--- src/rtl/multicycle_control.sv ---
// multicycle_control -- control FSM for a multicycle datapath.
//
// Sequences fetch (IF), decode (DEC), execute (EX_R / EX_I / ADDR / BR),
// data access (MEM) and write-back (WB_ALU / WB_MEM). Any unknown opcode,
// or a memory request left unacknowledged for TIMEOUT cycles, parks the
// FSM in FAULT until reset.
//
// Ports
//   Clk            rising-edge clock
//   Reset          asynchronous reset, active low
//   Instr[31:0]    instruction register contents, opcode = Instr[31:26]
//   Zero           ALU zero flag (used in BR)
//   Mem_Ack        one-cycle memory completion strobe
//   PC_sel         0 = PC+4, 1 = branch target
//   PC_LdEn        PC load enable
//   IR_LdEn        instruction register load enable
//   RF_WrEn        register file write enable
//   RF_WrData_sel  0 = ALU result, 1 = memory data
//   ALU_Bin_sel    0 = register B, 1 = immediate
//   ALU_func       ALU operation code
//   MEM_WrEn       data memory write enable
//   Mem_Req        memory request (fetch or data)
//   Retired[31:0]  retired-instruction count (only with CTRL_RETIRED_CNT_EN)
//   Fault          sticky fault flag
//
// Optional feature macro: CTRL_RETIRED_CNT_EN adds the Retired counter.
module multicycle_control #(
  parameter int FUNC_W  = 4,
  parameter int TIMEOUT = 16
) (
  input  logic              Clk,
  input  logic              Reset,
  input  logic [31:0]       Instr,
  input  logic              Zero,
  input  logic              Mem_Ack,
  output logic              PC_sel,
  output logic              PC_LdEn,
  output logic              IR_LdEn,
  output logic              RF_WrEn,
  output logic              RF_WrData_sel,
  output logic              ALU_Bin_sel,
  output logic [FUNC_W-1:0] ALU_func,
  output logic              MEM_WrEn,
  output logic              Mem_Req,
`ifdef CTRL_RETIRED_CNT_EN
  output logic [31:0]       Retired,
`endif
  output logic              Fault
);

  typedef enum logic [3:0] {
    S_IF, S_DEC, S_EX_R, S_EX_I, S_ADDR, S_MEM, S_WB_ALU, S_WB_MEM, S_BR, S_FAULT
  } state_t;

  localparam logic [5:0] OP_R    = 6'b100000;
  localparam logic [5:0] OP_ADDI = 6'b110000;
  localparam logic [5:0] OP_ANDI = 6'b110010;
  localparam logic [5:0] OP_ORI  = 6'b110011;
  localparam logic [5:0] OP_LW   = 6'b001111;
  localparam logic [5:0] OP_SW   = 6'b011111;
  localparam logic [5:0] OP_B    = 6'b111111;
  localparam logic [5:0] OP_BEQ  = 6'b010000;
  localparam logic [5:0] OP_BNE  = 6'b010001;

  localparam logic [7:0] WAIT_LAST = 8'(TIMEOUT - 1);

  state_t     state_q, state_d;
  logic [7:0] wait_cnt;
  logic [5:0] opc;
  logic       take;

  assign opc = Instr[31:26];

  // Only the opcode and function field are decoded here.
  logic unused_instr;
  assign unused_instr = ^Instr[25:FUNC_W];

  always_ff @(posedge Clk or negedge Reset) begin
    if (!Reset) state_q <= S_IF;
    else        state_q <= state_d;
  end

  // Counts request cycles of the current access; cleared whenever IF or MEM
  // is entered so each access gets a fresh TIMEOUT budget.
  always_ff @(posedge Clk or negedge Reset) begin
    if (!Reset)
      wait_cnt <= '0;
    else if (state_d != state_q && (state_d == S_IF || state_d == S_MEM))
      wait_cnt <= '0;
    else if (Mem_Req)
      wait_cnt <= wait_cnt + 8'd1;
  end

  always_comb begin
    state_d       = state_q;
    PC_sel        = 1'b0;
    PC_LdEn       = 1'b0;
    IR_LdEn       = 1'b0;
    RF_WrEn       = 1'b0;
    RF_WrData_sel = 1'b0;
    ALU_Bin_sel   = 1'b0;
    ALU_func      = '0;
    MEM_WrEn      = 1'b0;
    Mem_Req       = 1'b0;
    Fault         = 1'b0;
    take          = 1'b0;
    case (state_q)
      S_IF: begin
        Mem_Req = 1'b1;
        if (Mem_Ack) begin
          IR_LdEn = 1'b1;
          PC_LdEn = 1'b1;
          state_d = S_DEC;
        end else if (wait_cnt == WAIT_LAST) begin
          state_d = S_FAULT;
        end
      end
      S_DEC: begin
        case (opc)
          OP_R:                     state_d = S_EX_R;
          OP_ADDI, OP_ANDI, OP_ORI: state_d = S_EX_I;
          OP_LW, OP_SW:             state_d = S_ADDR;
          OP_B, OP_BEQ, OP_BNE:     state_d = S_BR;
          default:                  state_d = S_FAULT;
        endcase
      end
      S_EX_R: begin
        ALU_func = Instr[FUNC_W-1:0];
        state_d  = S_WB_ALU;
      end
      S_EX_I: begin
        ALU_Bin_sel = 1'b1;
        if (opc == OP_ANDI)     ALU_func = FUNC_W'(2);
        else if (opc == OP_ORI) ALU_func = FUNC_W'(3);
        state_d = S_WB_ALU;
      end
      S_ADDR: begin
        ALU_Bin_sel = 1'b1;
        state_d     = S_MEM;
      end
      S_MEM: begin
        Mem_Req  = 1'b1;
        MEM_WrEn = (opc == OP_SW);
        if (Mem_Ack)                     state_d = (opc == OP_SW) ? S_IF : S_WB_MEM;
        else if (wait_cnt == WAIT_LAST)  state_d = S_FAULT;
      end
      S_WB_ALU: begin
        RF_WrEn = 1'b1;
        state_d = S_IF;
      end
      S_WB_MEM: begin
        RF_WrEn       = 1'b1;
        RF_WrData_sel = 1'b1;
        state_d       = S_IF;
      end
      S_BR: begin
        ALU_func = FUNC_W'(1);
        take     = (opc == OP_B) || (opc == OP_BEQ && Zero) || (opc == OP_BNE && !Zero);
        PC_sel   = take;
        PC_LdEn  = take;
        state_d  = S_IF;
      end
      S_FAULT: Fault = 1'b1;
      default: state_d = S_FAULT;
    endcase
  end

`ifdef CTRL_RETIRED_CNT_EN
  // An instruction retires on the edge that returns the FSM to IF from a
  // completing state; MEM only returns to IF for SW.
  logic [31:0] retired_q;
  always_ff @(posedge Clk or negedge Reset) begin
    if (!Reset)
      retired_q <= '0;
    else if (state_d == S_IF &&
             (state_q == S_WB_ALU || state_q == S_WB_MEM ||
              state_q == S_MEM    || state_q == S_BR))
      retired_q <= retired_q + 32'd1;
  end
  assign Retired = retired_q;
`endif

endmodule

--- config.mk ---
export PLATFORM = ihp-sg13g2
export DESIGN_NAME = multicycle_control
export DESIGN_NICKNAME = d
export VERILOG_FILES = /design/src/rtl/multicycle_control.sv
export SDC_FILE = /design/constraint.sdc
export NUM_CORES = 1
export LEC_CHECK = 0
export ABC_AREA = 0
export BUFFER_PORTS_ARGS = -buffer_cell sg13g2_buf_2
export CAP_MARGIN = 20
export CORE_AREA = 24 24 87 90
export CTS_BUF_LIST = sg13g2_buf_8
export DETAILED_ROUTE_END_ITERATION = 12
export DIE_AREA = 0 0 111 114
export PLACE_DENSITY = 0.75
export SLEW_MARGIN = 25
export SYNTH_ARGS = -nofsm -noshare
export SYNTH_HDL_FRONTEND = slang
export SYNTH_SLANG_ARGS = --single-unit
--- constraint.sdc ---
create_clock -name Clk -period 1.89 [get_ports Clk]
set_clock_uncertainty 0.15 [all_clocks]
set_input_delay 0.0945 -clock Clk [delete_from_list [all_inputs] [get_ports Clk]]
set_output_delay 0.0945 -clock Clk [all_outputs]
set_load 0.01 [all_outputs]
--- ihp-sg13g2_excerpts/config.mk ---
# Some lines of ihp-sg13g2/config.mk
# The design's config.mk overrides what is set with ?=.
export DONT_USE_CELLS += \
sg13g2_lgcp_1 \
sg13g2_sighold \
sg13g2_slgcp_1 \
sg13g2_dfrbp_2
export CORE_MARGIN ?= 17.5
export PLACE_DENSITY ?= 0.65
export MIN_ROUTING_LAYER    ?= Metal2
export MAX_ROUTING_LAYER    ?= Metal5
--- ihp-sg13g2_excerpts/tech.lef ---
# Some lines of ihp-sg13g2/lef/sg13g2_tech.lef
LAYER Metal2
  TYPE ROUTING ;
  DIRECTION VERTICAL ;
  PITCH 0.48 ;
  WIDTH 0.20 ;
END Metal2
LAYER Metal3
  TYPE ROUTING ;
  DIRECTION HORIZONTAL ;
  PITCH 0.42 ;
  WIDTH 0.20 ;
END Metal3
LAYER Metal4
  TYPE ROUTING ;
  DIRECTION VERTICAL ;
  PITCH 0.48 ;
  WIDTH 0.20 ;
END Metal4
LAYER Metal5
  TYPE ROUTING ;
  DIRECTION HORIZONTAL ;
  PITCH 0.42 ;
  WIDTH 0.20 ;
END Metal5
# Some lines of ihp-sg13g2/lef/sg13g2_stdcell.lef
SITE CoreSite
  CLASS CORE ;
  SIZE 0.48 BY 3.78 ;
END CoreSite
--- ihp-sg13g2_excerpts/setRC.tcl ---
# Some lines of ihp-sg13g2/setRC.tcl
# kohm/um and pF/um, for estimates until the routed wires are extracted.
set_layer_rc -layer Metal2 -resistance 2.53519E-03 -capacitance 1.69121E-04
set_layer_rc -layer Metal3 -resistance 1.54329E-03 -capacitance 1.82832E-04
set_layer_rc -layer Metal4 -resistance 6.31424E-04 -capacitance 1.66454E-04
set_layer_rc -layer Metal5 -resistance 6.84051E-04 -capacitance 8.57431E-05
set_wire_rc -signal -resistance 2.07259E-03 -capacitance 1.73072E-04
set_wire_rc -clock -resistance 2.48603E-03 -capacitance 1.44812E-04
--- ihp-sg13g2_excerpts/cells.lib ---
/* Excerpt of the cell library that the flow read, with its values unchanged. It holds, for a
   selection of cell families, the type with the most total area after synthesis (run 1). Some cells
   of the worst setup path after layout (run 1) are included. Some of that path's arcs have their
   delay table, with only the index points near the path's slews and loads. Where several tables fit
   an arc's edges, the slowest sets its delay; tables that set no delay on this path are left out.
   Further tables are examples, with their first few index points only. Other cells, attributes and
   tables are omitted. */
/* ihp-sg13g2/lib/sg13g2_stdcell_typ_1p20V_25C.lib */
library (sg13g2_stdcell_typ_1p20V_25C) {
  delay_model : table_lookup;
  capacitive_load_unit (1,pf);
  leakage_power_unit : "1pW";
  time_unit : "1ns";
  voltage_unit : "1V";
  nom_temperature : 25;
  nom_voltage : 1.2;
  operating_conditions (sg13g2_stdcell_typ_1p20V_25C) {
    process : 1;
    temperature : 25;
    voltage : 1.2;
  }
  power_lut_template (POWER_7x7ds1) {
    variable_1 : input_transition_time;
    variable_2 : total_output_net_capacitance;
  }
  lu_table_template (TIMING_DELAY_7x7ds1) {
    variable_1 : input_net_transition;
    variable_2 : total_output_net_capacitance;
  }
  power_lut_template (passive_POWER_7x1ds1) {
    variable_1 : input_transition_time;
  }
  cell (sg13g2_a22oi_1) {
    area : 10.8486;
    pin (Y) {
      direction : "output";
      function : "!((A1*A2)+(B1*B2))";
      max_capacitance : 0.3;
      timing () {
        related_pin : "A2";
        timing_sense : negative_unate;
        timing_type : combinational;
        when : "(A1 * B1)";
        cell_fall (TIMING_DELAY_7x7ds1) {
          index_1 ("0.174, 0.3294");
          index_2 ("0.001, 0.0234, 0.039");
          values ( \
            "0.0991092, 0.213344, 0.280313", \
            "0.128457, 0.267354, 0.341973" \
          );
        }
      }
    }
    pin (A1) {
      direction : "input";
      capacitance : 0.00310361;
      rise_capacitance : 0.00308057;
      fall_capacitance : 0.00312665;
    }
    pin (A2) {
      direction : "input";
      capacitance : 0.00309569;
      rise_capacitance : 0.00314706;
      fall_capacitance : 0.00304433;
    }
    pin (B1) {
      direction : "input";
      capacitance : 0.00303787;
      rise_capacitance : 0.00317505;
      fall_capacitance : 0.0029007;
    }
    pin (B2) {
      direction : "input";
      capacitance : 0.00301539;
      rise_capacitance : 0.00307879;
      fall_capacitance : 0.002952;
    }
  }
  cell (sg13g2_buf_1) {
    area : 7.2576;
    pin (X) {
      direction : "output";
      function : "A";
      max_capacitance : 0.3;
      timing () {
        related_pin : "A";
        timing_sense : positive_unate;
        timing_type : combinational;
        cell_fall (TIMING_DELAY_7x7ds1) {
          index_1 ("0.0966, 0.174");
          index_2 ("0.001, 0.0234");
          values ( \
            "0.0854813, 0.142136", \
            "0.105421, 0.163464" \
          );
        }
      }
    }
    pin (A) {
      direction : "input";
      capacitance : 0.00226339;
      rise_capacitance : 0.00229273;
      fall_capacitance : 0.00223405;
    }
  }
  cell (sg13g2_dfrbpq_1) {
    area : 48.9888;
    cell_leakage_power : 510.516;
    pin (Q) {
      direction : "output";
      function : "IQ";
      max_capacitance : 0.3;
      timing () {
        related_pin : "CLK";
        timing_sense : non_unate;
        timing_type : rising_edge;
        cell_fall (TIMING_DELAY_7x7ds1) {
          index_1 ("0.0186, 0.0966");
          index_2 ("0.001, 0.0234, 0.039");
          values ( \
            "0.154285, 0.209118, 0.243731", \
            "0.191894, 0.246853, 0.281603" \
          );
        }
      }
    }
    pin (CLK) {
      direction : "input";
      capacitance : 0.00276968;
      rise_capacitance : 0.00296935;
      fall_capacitance : 0.00253673;
      internal_power () {
        rise_power (passive_POWER_7x1ds1) {
          index_1 ("0.0186, 0.0966, 0.174");
          values ( \
            "0.0110468, 0.0106605, 0.0106869" \
          );
        }
      }
    }
    pin (D) {
      direction : "input";
      capacitance : 0.00141962;
      rise_capacitance : 0.00140953;
      fall_capacitance : 0.00142972;
    }
    pin (RESET_B) {
      direction : "input";
      capacitance : 0.00508666;
      rise_capacitance : 0.00509659;
      fall_capacitance : 0.00507838;
    }
    ff (IQ,IQN) {
      clear : "RESET_B'";
      clocked_on : "CLK";
      next_state : "D";
    }
  }
  cell (sg13g2_nand2_1) {
    area : 7.2576;
    cell_leakage_power : 81.2456;
    pin (Y) {
      direction : "output";
      function : "!(A*B)";
      max_capacitance : 0.3;
    }
    pin (A) {
      direction : "input";
      capacitance : 0.00288593;
      rise_capacitance : 0.00292764;
      fall_capacitance : 0.00284422;
    }
    pin (B) {
      direction : "input";
      capacitance : 0.00297812;
      rise_capacitance : 0.00309603;
      fall_capacitance : 0.0028602;
    }
  }
  cell (sg13g2_nor2_1) {
    area : 7.2576;
    pin (Y) {
      direction : "output";
      function : "!(A+B)";
      max_capacitance : 0.3;
      timing () {
        related_pin : "A";
        timing_sense : negative_unate;
        timing_type : combinational;
        cell_rise (TIMING_DELAY_7x7ds1) {
          index_1 ("0.0186, 0.0966");
          index_2 ("0.001, 0.0234, 0.039");
          values ( \
            "0.0419479, 0.172917, 0.262696", \
            "0.0656106, 0.20404, 0.294121" \
          );
        }
      }
    }
    pin (A) {
      direction : "input";
      capacitance : 0.00304068;
      rise_capacitance : 0.00301218;
      fall_capacitance : 0.00306918;
    }
    pin (B) {
      direction : "input";
      capacitance : 0.00291906;
      rise_capacitance : 0.00299277;
      fall_capacitance : 0.00284534;
    }
  }
  cell (sg13g2_o21ai_1) {
    area : 9.072;
    cell_leakage_power : 126.64;
    pin (Y) {
      direction : "output";
      function : "!((A1+A2)*B1)";
      max_capacitance : 0.3;
      timing () {
        related_pin : "B1";
        timing_sense : negative_unate;
        timing_type : combinational;
        when : "(!A1 * A2)";
        cell_rise (TIMING_DELAY_7x7ds1) {
          index_1 ("0.0186, 0.0966");
          index_2 ("0.001, 0.0234");
          values ( \
            "0.0262113, 0.103863", \
            "0.049992, 0.147256" \
          );
        }
      }
      internal_power () {
        related_pin : "B1";
        rise_power (POWER_7x7ds1) {
          index_1 ("0.0186, 0.0966");
          index_2 ("0.001, 0.0234, 0.039");
          values ( \
            "0.00172614, 0.00224959, 0.00224182", \
            "0.00156982, 0.00200902, 0.00204874" \
          );
        }
      }
    }
    pin (A1) {
      direction : "input";
      capacitance : 0.00337155;
      rise_capacitance : 0.00346418;
      fall_capacitance : 0.00327892;
    }
    pin (A2) {
      direction : "input";
      capacitance : 0.0033406;
      rise_capacitance : 0.00352754;
      fall_capacitance : 0.00315366;
    }
    pin (B1) {
      direction : "input";
      capacitance : 0.00320963;
      rise_capacitance : 0.00329962;
      fall_capacitance : 0.00311964;
    }
  }
}
---- The excerpt's cells in the synthesized netlist (run 1) ----
cells by type
  cell                           number  area (um^2)
  dfrbpq_1                       12      587.9
  o21ai_1                        14      127.0
  nand2_1                        14      101.6
  nor2_1                         9       65.3
  a22oi_1                        4       43.4
  types not in the excerpt (25)  74      825.6
  total                          127     1750.7

---- Cell delays on the worst setup path of the routed design (run 1) ----
Extracted parasitics: loads include the wires, and delays are computed at the effective capacitance, not at the whole load.
start of the path
  path kind ............................... register -> register
  clock arrival at the launching flip-flop .. 0.1248 ns
arc by arc
  cell      pins    transitions  wire delay to the input (ns)  input slew (ns)  output load (pF)  cell delay (ns)  output arrival (ns)
  dfrbpq_1  CLK->Q  rise->fall   0.0000                        0.0263           0.0348            0.2380           0.3628
  buf_1     A->X    fall->fall   0.0006                        0.1121           0.0153            0.1257           0.4890
  nor2_1    A->Y    fall->rise   0.0001                        0.0571           0.0294            0.2226           0.7117
  a22oi_1   A2->Y   rise->fall   0.0005                        0.2529           0.0038            0.1300           0.8422
  o21ai_1   B1->Y   fall->rise   0.0000                        0.0764           0.0048            0.0596           0.9018
  o21ai_1   B1->Y   rise->fall   0.0000                        0.0866           0.0087            0.0870           0.9889
  nor3_2    B->Y    fall->rise   0.0001                        0.0704           0.0349            0.2345           1.2235
  nor3_1    A->Y    rise->fall   0.0004                        0.2465           0.0037            0.1012           1.3252
at the end point
  arrival ................................. 1.3252 ns
  required time ........................... 1.7344 ns
  slack ................................... 0.4093 ns

==> metrics, run 1 <==
Wirelength per Cell=23.84 um; Metal2 GRT Util=12.57%; GR Layer Usage Metal3=5.570%; Via density=6.369; final hold violation count=0; Initial Utilization=46.04%; Gates resized, CTS repair=0; largest family of logic cells by synthesized area=simple AND/OR/NAND/NOR gates; Sink Count=12; initial antenna violation count=0; Remaining DRCs=0; sequential area share after synthesis=33.58%; final worst-path cycle share=78.35%; hold_buf cts=0; Worst path slowest cell=dfrbpq_1; Final nets=195; GP Congestion=0.4857; Syn Nets=163; Seq cells post-synth=12; hold slack final=0.03910 ns; reg2reg end=wait_cnt[6]; Routed WL=3.743 mm; CTS tree=done; grt total ovfl=0; Vias=1000; post-CTS setup buffer count=0; DP Wirelength=3.146 mm; layout cell share with drive strength beyond 1=24.20%; Final TNS setup=0 ns; Top-Level Pins=49; Clk Latency, worst-skew pair=0.12 ns; Antenna diodes=0; synth unique cells=30; worst min-delay path class=input pin to async pin; DRT iter0 DRCs=90; Most Crowded Layer GR=Metal2; Avg Cell Area, Syn=13.79 um^2; Root Driver=buf_8; WS Path Type=register to register; Max Root-Sink Buffers=2; Final ANT Viol Nets=0; Worst R2R Setup Slack=0.41 ns; Final setup viols=0; P&R area growth vs syn=15.65%; largest delay contributor family on the critical path=simple AND/OR/NAND/NOR gates; n_taps=0; status=finished, final reports clean; Worst-Margin Slew=0.2866 ns; Die X=111 um; Crit path top cell by count=o21ai_1; P per Cell Area=492.1 nW/um^2; Max H-tree Level=1; R2R cell count=7; RSZ-0062 raised after global routing=false; Cell Area, Synth=1751 um^2; overall routing resource usage=4.289%; xor/xnor share of the synthesized area=7.462%; Pre-antenna DRT Iters=4; max-fanout violation count=0; max cap viols=0; core box area=3803 um^2; final non-filler cell total=157; CP Max Fanout=8; Achievable Freq=0.6753 GHz; Critical Path RT=1.73 ns; crit path time final=1.481 ns; instance count on the critical path=7; Mapped Cells=127; Site Rows=16; CP max stage delay=0.24 ns; CP Buf/Inv Count=1; IO buf count=26; fill cell count=225; Simple-Gate Fraction of Synth Area=38.45%; RR Startpoint=state_q[1]; fin. max-slew vios=0; first-pass GRT wire length=6.004 mm; Compound-Gate Fraction of Synth Area=13.77%; crit start category=register; largest net degree at the start of global routing=9; TritonCTS buffer count=3; IR drop worst, VDD=1910 uV; mux contribution to synthesized area=1.140%; number of instances in the placed design=154; Worst slew margin=88.57%; CP Data Arrival Time=1.33 ns; Static Leak=120.9 nW; Reg clk slew, reported paths=0.03 ns; chip height=114 um; Metal4 global-route usage=0%; Synth Warn #=1; total die area=12650 um^2; Worst Setup End Kind=register; crit-path cells=buf_1, nor2_1, a22oi_1, o21ai_1, o21ai_1, nor3_2, nor3_1; vias in the first global route=951
how the worst max path moves through the flow:
| stage | startpoint | endpoint | slack, ns |
|---|---|---|---|
| 2_1_floorplan | state_q[2] | wait_cnt[7] | 0.55 |
| 3_3_place_gp | state_q[1] | wait_cnt[5] | 0.45 |
| 3_5_place_dp | Instr[26] | wait_cnt[6] | 0.42 |
| 4_1_cts | state_q[1] | wait_cnt[6] | 0.41 |
| 5_1_grt | state_q[0] | wait_cnt[5] | 0.22 |
| 6_report | state_q[1] | wait_cnt[6] | 0.41 |
cell usage in the layout, fill, tap and decap left out, types with 6 or more instances in the layout:
master	Yosys	final
dfrbpq_1	12	12
o21ai_1	14	14
and2_1	7	7
nor3_1	10	10
xor2_1	7	7
buf_1	0	6
buf_2	1	26
nand2_1	14	14
nor2_1	9	9
per-stage QoR:
stage / util [%] / instance area (um^2) / power (W) / setup WS [ns]
floorplan: - / 1751 / 0.0007239 / 0.5465
global placement: 51.38 / 1954 / 0.0008145 / 0.4528
detailed placement: 51.38 / 1954 / 0.0008247 / 0.4151
CTS: 53.24 / 2025 / 0.0009990 / 0.4106
global route: 53.24 / 2025 / 0.001066 / 0.2193
finish: 53.24 / 2025 / 0.0009965 / 0.4093
synth_stat cells:
master | count | area [um^2]
buf_4 | 3 | 43.55
and4_1 | 1 | 14.52
or2_2 | 1 | 10.89
nor2b_1 | 3 | 27.22
nor4_2 | 2 | 43.55
inv_1 | 4 | 21.77
and2_1 | 7 | 63.50
and2_2 | 1 | 10.89
xor2_1 | 7 | 101.6
nor2b_2 | 2 | 25.40
mux2_2 | 1 | 19.96
nand2b_1 | 5 | 45.36
nor3_2 | 1 | 16.33
dfrbpq_1 | 12 | 587.9
nand4_1 | 4 | 43.55
and3_1 | 1 | 12.70
a21o_1 | 2 | 25.40
or2_1 | 3 | 27.22
nand2_1 | 14 | 101.6
and4_2 | 1 | 16.33
nand3b_1 | 1 | 12.70
nor3_1 | 10 | 90.72
nor2_1 | 9 | 65.32
a22oi_1 | 4 | 43.39
o21ai_1 | 14 | 127.0
a21oi_1 | 5 | 45.36
buf_8 | 1 | 23.59
nand3_1 | 5 | 45.36
buf_2 | 1 | 9.072
xnor2_1 | 2 | 29.03
logic make-up after synthesis:
logic type	after synthesis
buffers and inverters	9
multiplexers	1
flip-flops	12
XOR/XNOR	9
AO/OA/AOI/OAI	25
AND/OR/NAND/NOR	71
cell type report:
| cell class | instances | area [um^2] | area share (%) |
|---|---|---|---|
| inverter | 4 | 21.77 | 1.075 |
| sequential | 12 | 587.9 | 29.03 |
| clock buffer | 3 | 70.76 | 3.495 |
| timing repair buffer | 32 | 279.4 | 13.80 |
| multi-input combinational | 106 | 1065 | 52.60 |
sequential cells by signal, indices dropped and copies added (netlist names):
register	cells
wait_cnt	8
state_q	4
metal layers:
layer,vias up,routed length (um)
Metal1,511,-
Metal2,453,2291
Metal3,36,1319
Metal5,-,0
Metal4,0,131
report_power, final:
group | internal (W) | switching [W]
sequential | 0.000407 | 0.0000403
combinational | 0.000150 | 0.000227
clock | 0.000117 | 0.0000551
total | 0.000674 | 0.000323
(Power assumes the default switching activity.)
==> run 2: changes to the inputs <==
==> constraint.sdc (replaced) <==
create_clock -name Clk -period 1.5 [get_ports Clk]
set_clock_uncertainty 0.15 [all_clocks]
set_input_delay 0.075 -clock Clk [delete_from_list [all_inputs] [get_ports Clk]]
set_output_delay 0.075 -clock Clk [all_outputs]
set_load 0.01 [all_outputs]
==> metrics, run 2 (synthesized netlist as in run 1, its figures left out) <==
Max H-tree Level=1 (unchanged); DRT iter0 DRCs=83 (-7.8%); Final ANT Viol Nets=0 (unchanged); DR WL Metal4=117 um (-11%); Clk Latency, worst-skew pair=0.13 ns (about the same); status=finished, final reports clean; grt total ovfl=0 (unchanged); crit start category=register; IR drop worst, VDD=3701 uV (+94%); Sink Count=12 (unchanged); DP Worst Slack=0.08447 ns (-0.3307 ns); Final nets=202 (+3.6%); Critical Path RT=1.34 ns (-0.39 ns); n_taps=0 (unchanged); initial antenna violation count=0 (unchanged); setup ws final=0.09072 ns (-0.3185 ns); total die area=12650 um^2 (unchanged); crit-path cells=buf_2, o21ai_1, nor2b_1, o21ai_1, o21ai_1, nor3_2, buf_8, nor3_1; Worst R2R Setup Slack=0.09 ns (-0.32 ns); chip height=114 um (unchanged); Wirelength per Cell=24.66 um (+3.4%); first-pass GRT wire length=6.271 mm (+4.4%); Via density=6.171 (-3.1%); Root Driver=buf_8; Initial Utilization=46.04% (unchanged); Worst-Margin Slew=0.1894 ns (-0.09724 ns); Crit path top cell by count=o21ai_1; CTS tree=done; Remaining DRCs=0 (unchanged); routed length on Metal2=2.481 mm (+8.3%); CP max stage delay=0.23 ns (about the same); Static Leak=116.2 nW (-3.9%); DP Wirelength=3.255 mm (+3.5%); Routed WL=4.044 mm (+8.0%); overall routing resource usage=4.478% (+0.19 points); Antenna diodes=0 (unchanged); Metal3 wire len=1.444 mm (+9.5%); Logic pwr share=42.0% (+4.1 points); max cap viols=0 (unchanged); Sw Share=31.92% (-0.46 points); CP endpoint=wait_cnt[3]; Achievable Freq=0.7096 GHz (+5.1%); Largest register FFs=8 (unchanged); final hold violation count=0 (unchanged); Worst slew margin=92.45% (+3.9 points); core box area=3803 um^2 (unchanged); final worst-path cycle share=93.95% (+16 points); P&R area growth vs syn=19.79%; largest net degree at the start of global routing=9 (unchanged); Site Rows=16 (unchanged); most frequent cells in the layout=buf_2 (29), nand2_1 (14), o21ai_1 (14); Worst Setup SP=state_q[0]; fin. max-slew vios=0 (unchanged); worst min-delay path class=input pin to async pin; commonest non-fill, non-tap cell in the layout=buf_2; Reg clk slew, reported paths=0.03 ns (about the same); final non-filler cell total=164 (+4.5%); Internal Pwr Total=0.0009235 W (+37%); reg2reg end=wait_cnt[3]; vias in the first global route=990 (+4.1%); Final setup viols=0 (unchanged); part of the power in registers=42.0% (-2.9 points); TritonCTS buffer count=3 (unchanged); Util after Layout=55.15% (+1.9 points); Worst Setup End Kind=register; R2R cell count=8 (+1); Most flops, register=wait_cnt; WS Path Type=register to register; hold_buf cts=0 (unchanged); Worst path slowest cell=dfrbpq_1; Clock power frac=16.1% (-1.2 points); P per Cell Area=646.8 nW/um^2 (+31%); crit path time final=1.409 ns (-0.07146 ns); NetSw=0.0004331 W (+34%); max-fanout violation count=0 (unchanged); IO buf count=26 (unchanged); CP Max Fanout=8 (unchanged); Vias=1012 (+1.2%); CP Data Arrival Time=1.25 ns (-0.08 ns); number of instances in the placed design=159 (+3.2%); RR Startpoint=state_q[0]; Pre-antenna DRT Iters=4 (unchanged); Die X=111 um (unchanged); hold slack final=0.02263 ns (-0.01647 ns); Top-Level Pins=49 (unchanged); Max Root-Sink Buffers=2 (unchanged); Regs by FF count=wait_cnt (8), state_q (4); GP Congestion=0.4858 (about the same); layout cell share with drive strength beyond 1=25.61% (+1.4 points)
==> run 2: changes by cell type in the layout (fill, tap and decap cells not counted) <==
cell   previous run  this run
buf_1             6         9
buf_2            26        29
buf_8             3         4
==> run 2: worst max-delay path: cells and delay by family (launching register included) <==
kind	cells	cell delay, ns
AO/OA/AOI/OAI	3	0.29
AND/OR/NAND/NOR	3	0.36
buffers and inverters	2	0.23
flip-flops	1	0.23
==> run 2: through the flow <==
step	TNS [ns]	total power [W]	cell area, um^2
after detailed placement	0	0.001055	1990
after global placement	0	0.001042	1990
after CTS	0	0.001274	2061
after floorplan	0	0.0009121	1751
final	0	0.001357	2097
after global routing	-0.09961	0.001446	2097
==> run 2: what timing repair did <==
action	CTS	global route
gates resized for setup	0	3
setup buffers	0	2
setup endpoints to repair	0	8
==> run 2: worst min-delay path by stage <==
stage	start	to	slack, ns
after global routing	Reset	wait_cnt[0]	0.02
after CTS	Reset	wait_cnt[0]	0.02
after detailed placement	Reset	wait_cnt[0]	0.15
after floorplan	Reset	state_q[0]	0.02
final	Reset	wait_cnt[1]	0.02
after global placement	Reset	wait_cnt[1]	0.15
==> run 2: power groups by stage <==
stage | logic (W) | registers (W) | clock network, W
after detailed placement | 0.000483 | 0.000572 | 0
final | 0.000569 | 0.000569 | 0.000218
after CTS | 0.000485 | 0.000569 | 0.000220
after global routing | 0.000637 | 0.000578 | 0.000231
after floorplan | 0.000376 | 0.000536 | 0
after global placement | 0.000472 | 0.000570 | 0
==> run 2: routing by layer <==
| layer | part of all wire (%) | track usage (%) |
|---|---|---|
| Metal4 | 2.9 | 0 |
| Metal2 | 61 | 13.15 |
| Metal5 | 0 | 0 |
| Metal3 | 36 | 5.797 |
==> run 2: layout make-up <==
type / instances / area, um^2
clock buffer: 3 / 70.76
multi-input combinational: 106 / 1065
timing repair buffer: 39 / 352.0
inverter: 4 / 21.77
sequential: 12 / 587.9
fill: 227 / 1706
==> run 3: changes to the inputs <==
--- a/config.mk
+++ b/config.mk
@@ -8,11 +8,12 @@
 export ABC_AREA = 0
 export BUFFER_PORTS_ARGS = -buffer_cell sg13g2_buf_2
 export CAP_MARGIN = 20
-export CORE_AREA = 24 24 87 90
+export CORE_AREA = 18 18 81 84
 export CTS_BUF_LIST = sg13g2_buf_8
 export DETAILED_ROUTE_END_ITERATION = 12
-export DIE_AREA = 0 0 111 114
+export DIE_AREA = 0 0 99 102
 export PLACE_DENSITY = 0.75
+export RECOVER_POWER = 50
 export SLEW_MARGIN = 25
 export SYNTH_ARGS = -nofsm -noshare
 export SYNTH_HDL_FRONTEND = slang
==> metrics, run 3 (synthesized netlist as in run 1, its figures left out) <==
P&R area growth vs syn=19.48%; CP Max Fanout=8 (unchanged); Static Leak=127.6 nW (+9.8%); Max H-tree Level=1 (unchanged); Worst R2R Setup Slack=0.13 ns (+0.04 ns); largest net degree at the start of global routing=9 (unchanged); Logic pwr share=41.1% (-0.9 points); status=finished, final reports clean; Hold EP=state_q[1]; CP Buf/Inv Count=3 (+1); layout cell share with drive strength beyond 1=25.77% (+0.16 points); Worst slew margin=92.52% (about the same); Max Root-Sink Buffers=2 (unchanged); crit path time final=1.368 ns (-0.04117 ns); Worst path slowest cell=dfrbpq_1; crit-path cells=buf_2, nor2_1, buf_1, o21ai_1, o21ai_1, nor3_2, buf_8, nor3_1; CP Data Arrival Time=1.20 ns (-0.05 ns); initial antenna violation count=0 (unchanged); Final setup viols=0 (unchanged); number of instances in the placed design=159 (unchanged); part of the power in registers=42.6% (+0.6 points); Clock power frac=16.3% (+0.2 points); CTS tree=done; Sw Share=31.97% (+0.045 points); Routed WL=3.725 mm (-7.9%); fin. max-slew vios=0 (unchanged); final non-filler cell total=163 (-0.61%); max cap viols=0 (unchanged); P per Cell Area=643.0 nW/um^2 (-0.59%); final hold violation count=0 (unchanged); Worst Hold Launch=Mem_Ack; hold slack final=0.02827 ns (+0.005641 ns); Regs by FF count=wait_cnt (8), state_q (4); vias in the first global route=954 (-3.6%); GR Layer Usage Metal3=6.169% (+0.37 points); Antenna diodes=0 (unchanged); Metal2 GRT Util=16.36% (+3.2 points); final worst-path cycle share=91.21% (-2.7 points); IR drop worst, VDD=3215 uV (-13%); commonest non-fill, non-tap cell in the layout=buf_2; RR Startpoint=state_q[3]; grt total ovfl=0 (unchanged); chip height=102 um (-11%); WS Path Type=register to register; n_taps=0 (unchanged); Util after Layout=52.17% (-3.0 points); worst hold stages=3; Most flops, register=wait_cnt; largest delay contributor family on the critical path=buffers and inverters; total die area=10100 um^2 (-20%); Final ANT Viol Nets=0 (unchanged); core box area=4010 um^2 (+5.4%); Pre-antenna DRT Iters=4 (unchanged); crit start category=register; Most Crowded Layer GR=Metal2; first-pass GRT wire length=6.141 mm (-2.1%); Achievable Freq=0.7309 GHz (+3.0%); CP max stage delay=0.24 ns (about the same); Largest register FFs=8 (unchanged); DP Wirelength=3.057 mm (-6.1%); Site Rows=17 (+1); worst min-delay path class=input pin to register; Critical Path RT=1.33 ns (about the same); Crit path top cell by count=o21ai_1; Reg clk slew, reported paths=0.03 ns (about the same); R2R cell count=8 (unchanged); Final nets=201 (-0.50%); Clk Latency, worst-skew pair=0.12 ns (about the same); DRT iter0 DRCs=49 (-41%); Vias=1010 (-0.20%); Die X=99 um (-11%); Initial Utilization=43.67% (-2.4 points); Top-Level Pins=49 (unchanged); Worst-Margin Slew=0.1876 ns (-0.001819 ns); Metal4 global-route usage=0% (unchanged); reg2reg end=wait_cnt[3]; GP Congestion=0.4355 (-10%); TritonCTS buffer count=3 (unchanged); Root Driver=buf_8; Remaining DRCs=0 (unchanged); IO buf count=26 (unchanged); Worst Setup End Kind=register; Wirelength per Cell=22.85 um (-7.3%); NetSw=0.0004300 W (-0.71%); Via density=6.196 (+0.41%); Sink Count=12 (unchanged); overall routing resource usage=5.361% (+0.88 points); most frequent cells in the layout=buf_2 (27), nand2_1 (14), o21ai_1 (14); max-fanout violation count=0 (unchanged); Tot Pwr=0.001345 W (-0.85%); Internal Pwr Total=0.0009150 W (-0.92%)
-- run 3: what timing repair did --
action                                  CTS  global route
endpoints found under the hold margin     0             0
endpoints found under the setup margin    0             8
hold buffers                              0             0
setup buffers                             0             1
gates resized for setup                   0             2
-- run 3: routing by layer --
layer	part of all wire, %	up-vias	routed length, um
Metal1	-	523	-
Metal5	0	-	0
Metal4	4.9	0	183
Metal2	62	452	2324
Metal3	33	35	1216
-- run 3: cell type report --
class                           count  area [um^2]
Multi-Input combinational cell    106         1069
Inverter                            4        21.77
Clock buffer                        3        70.76
Fill cell                         253         1918
Sequential cell                    12        589.7
Timing Repair Buffer               38        341.1
-- run 3: worst min-delay path, stage by stage --
cell and delay [ns]:
buf_2 0.09, nand4_1 0.06, o21ai_1 0.05
-- run 3: worst max path at each step --
stage          slack [ns]  cells past startpoint        from           to
5_1_grt             -0.01                      8  state_q[3]  wait_cnt[3]
2_1_floorplan        0.16                      7  state_q[2]  wait_cnt[7]
6_report             0.13                      8  state_q[3]  wait_cnt[3]
3_3_place_gp         0.16                      7  state_q[2]  wait_cnt[2]
4_1_cts              0.12                      7  state_q[0]  wait_cnt[3]
3_5_place_dp         0.14                      7  state_q[2]  wait_cnt[3]
-- run 3: through the flow --
stage | worst slack, ns | area (um^2) | setup TNS (ns)
2_1_floorplan | 0.1565 | 1751 | 0
5_1_grt | -0.01067 | 2092 | -0.01067
3_5_place_dp | 0.1393 | 1994 | 0
6_report | 0.1319 | 2092 | 0
3_3_place_gp | 0.1593 | 1994 | 0
4_1_cts | 0.1157 | 2065 | 0
-- run 3: power by group through the flow --
stage	clock, W	sequential, W	combinational (W)
2_1_floorplan	0	0.000536	0.000376
3_3_place_gp	0	0.000568	0.000478
3_5_place_dp	0	0.000572	0.000487
4_1_cts	0.000222	0.000569	0.000492
5_1_grt	0.000235	0.000583	0.000622
6_report	0.000219	0.000573	0.000553
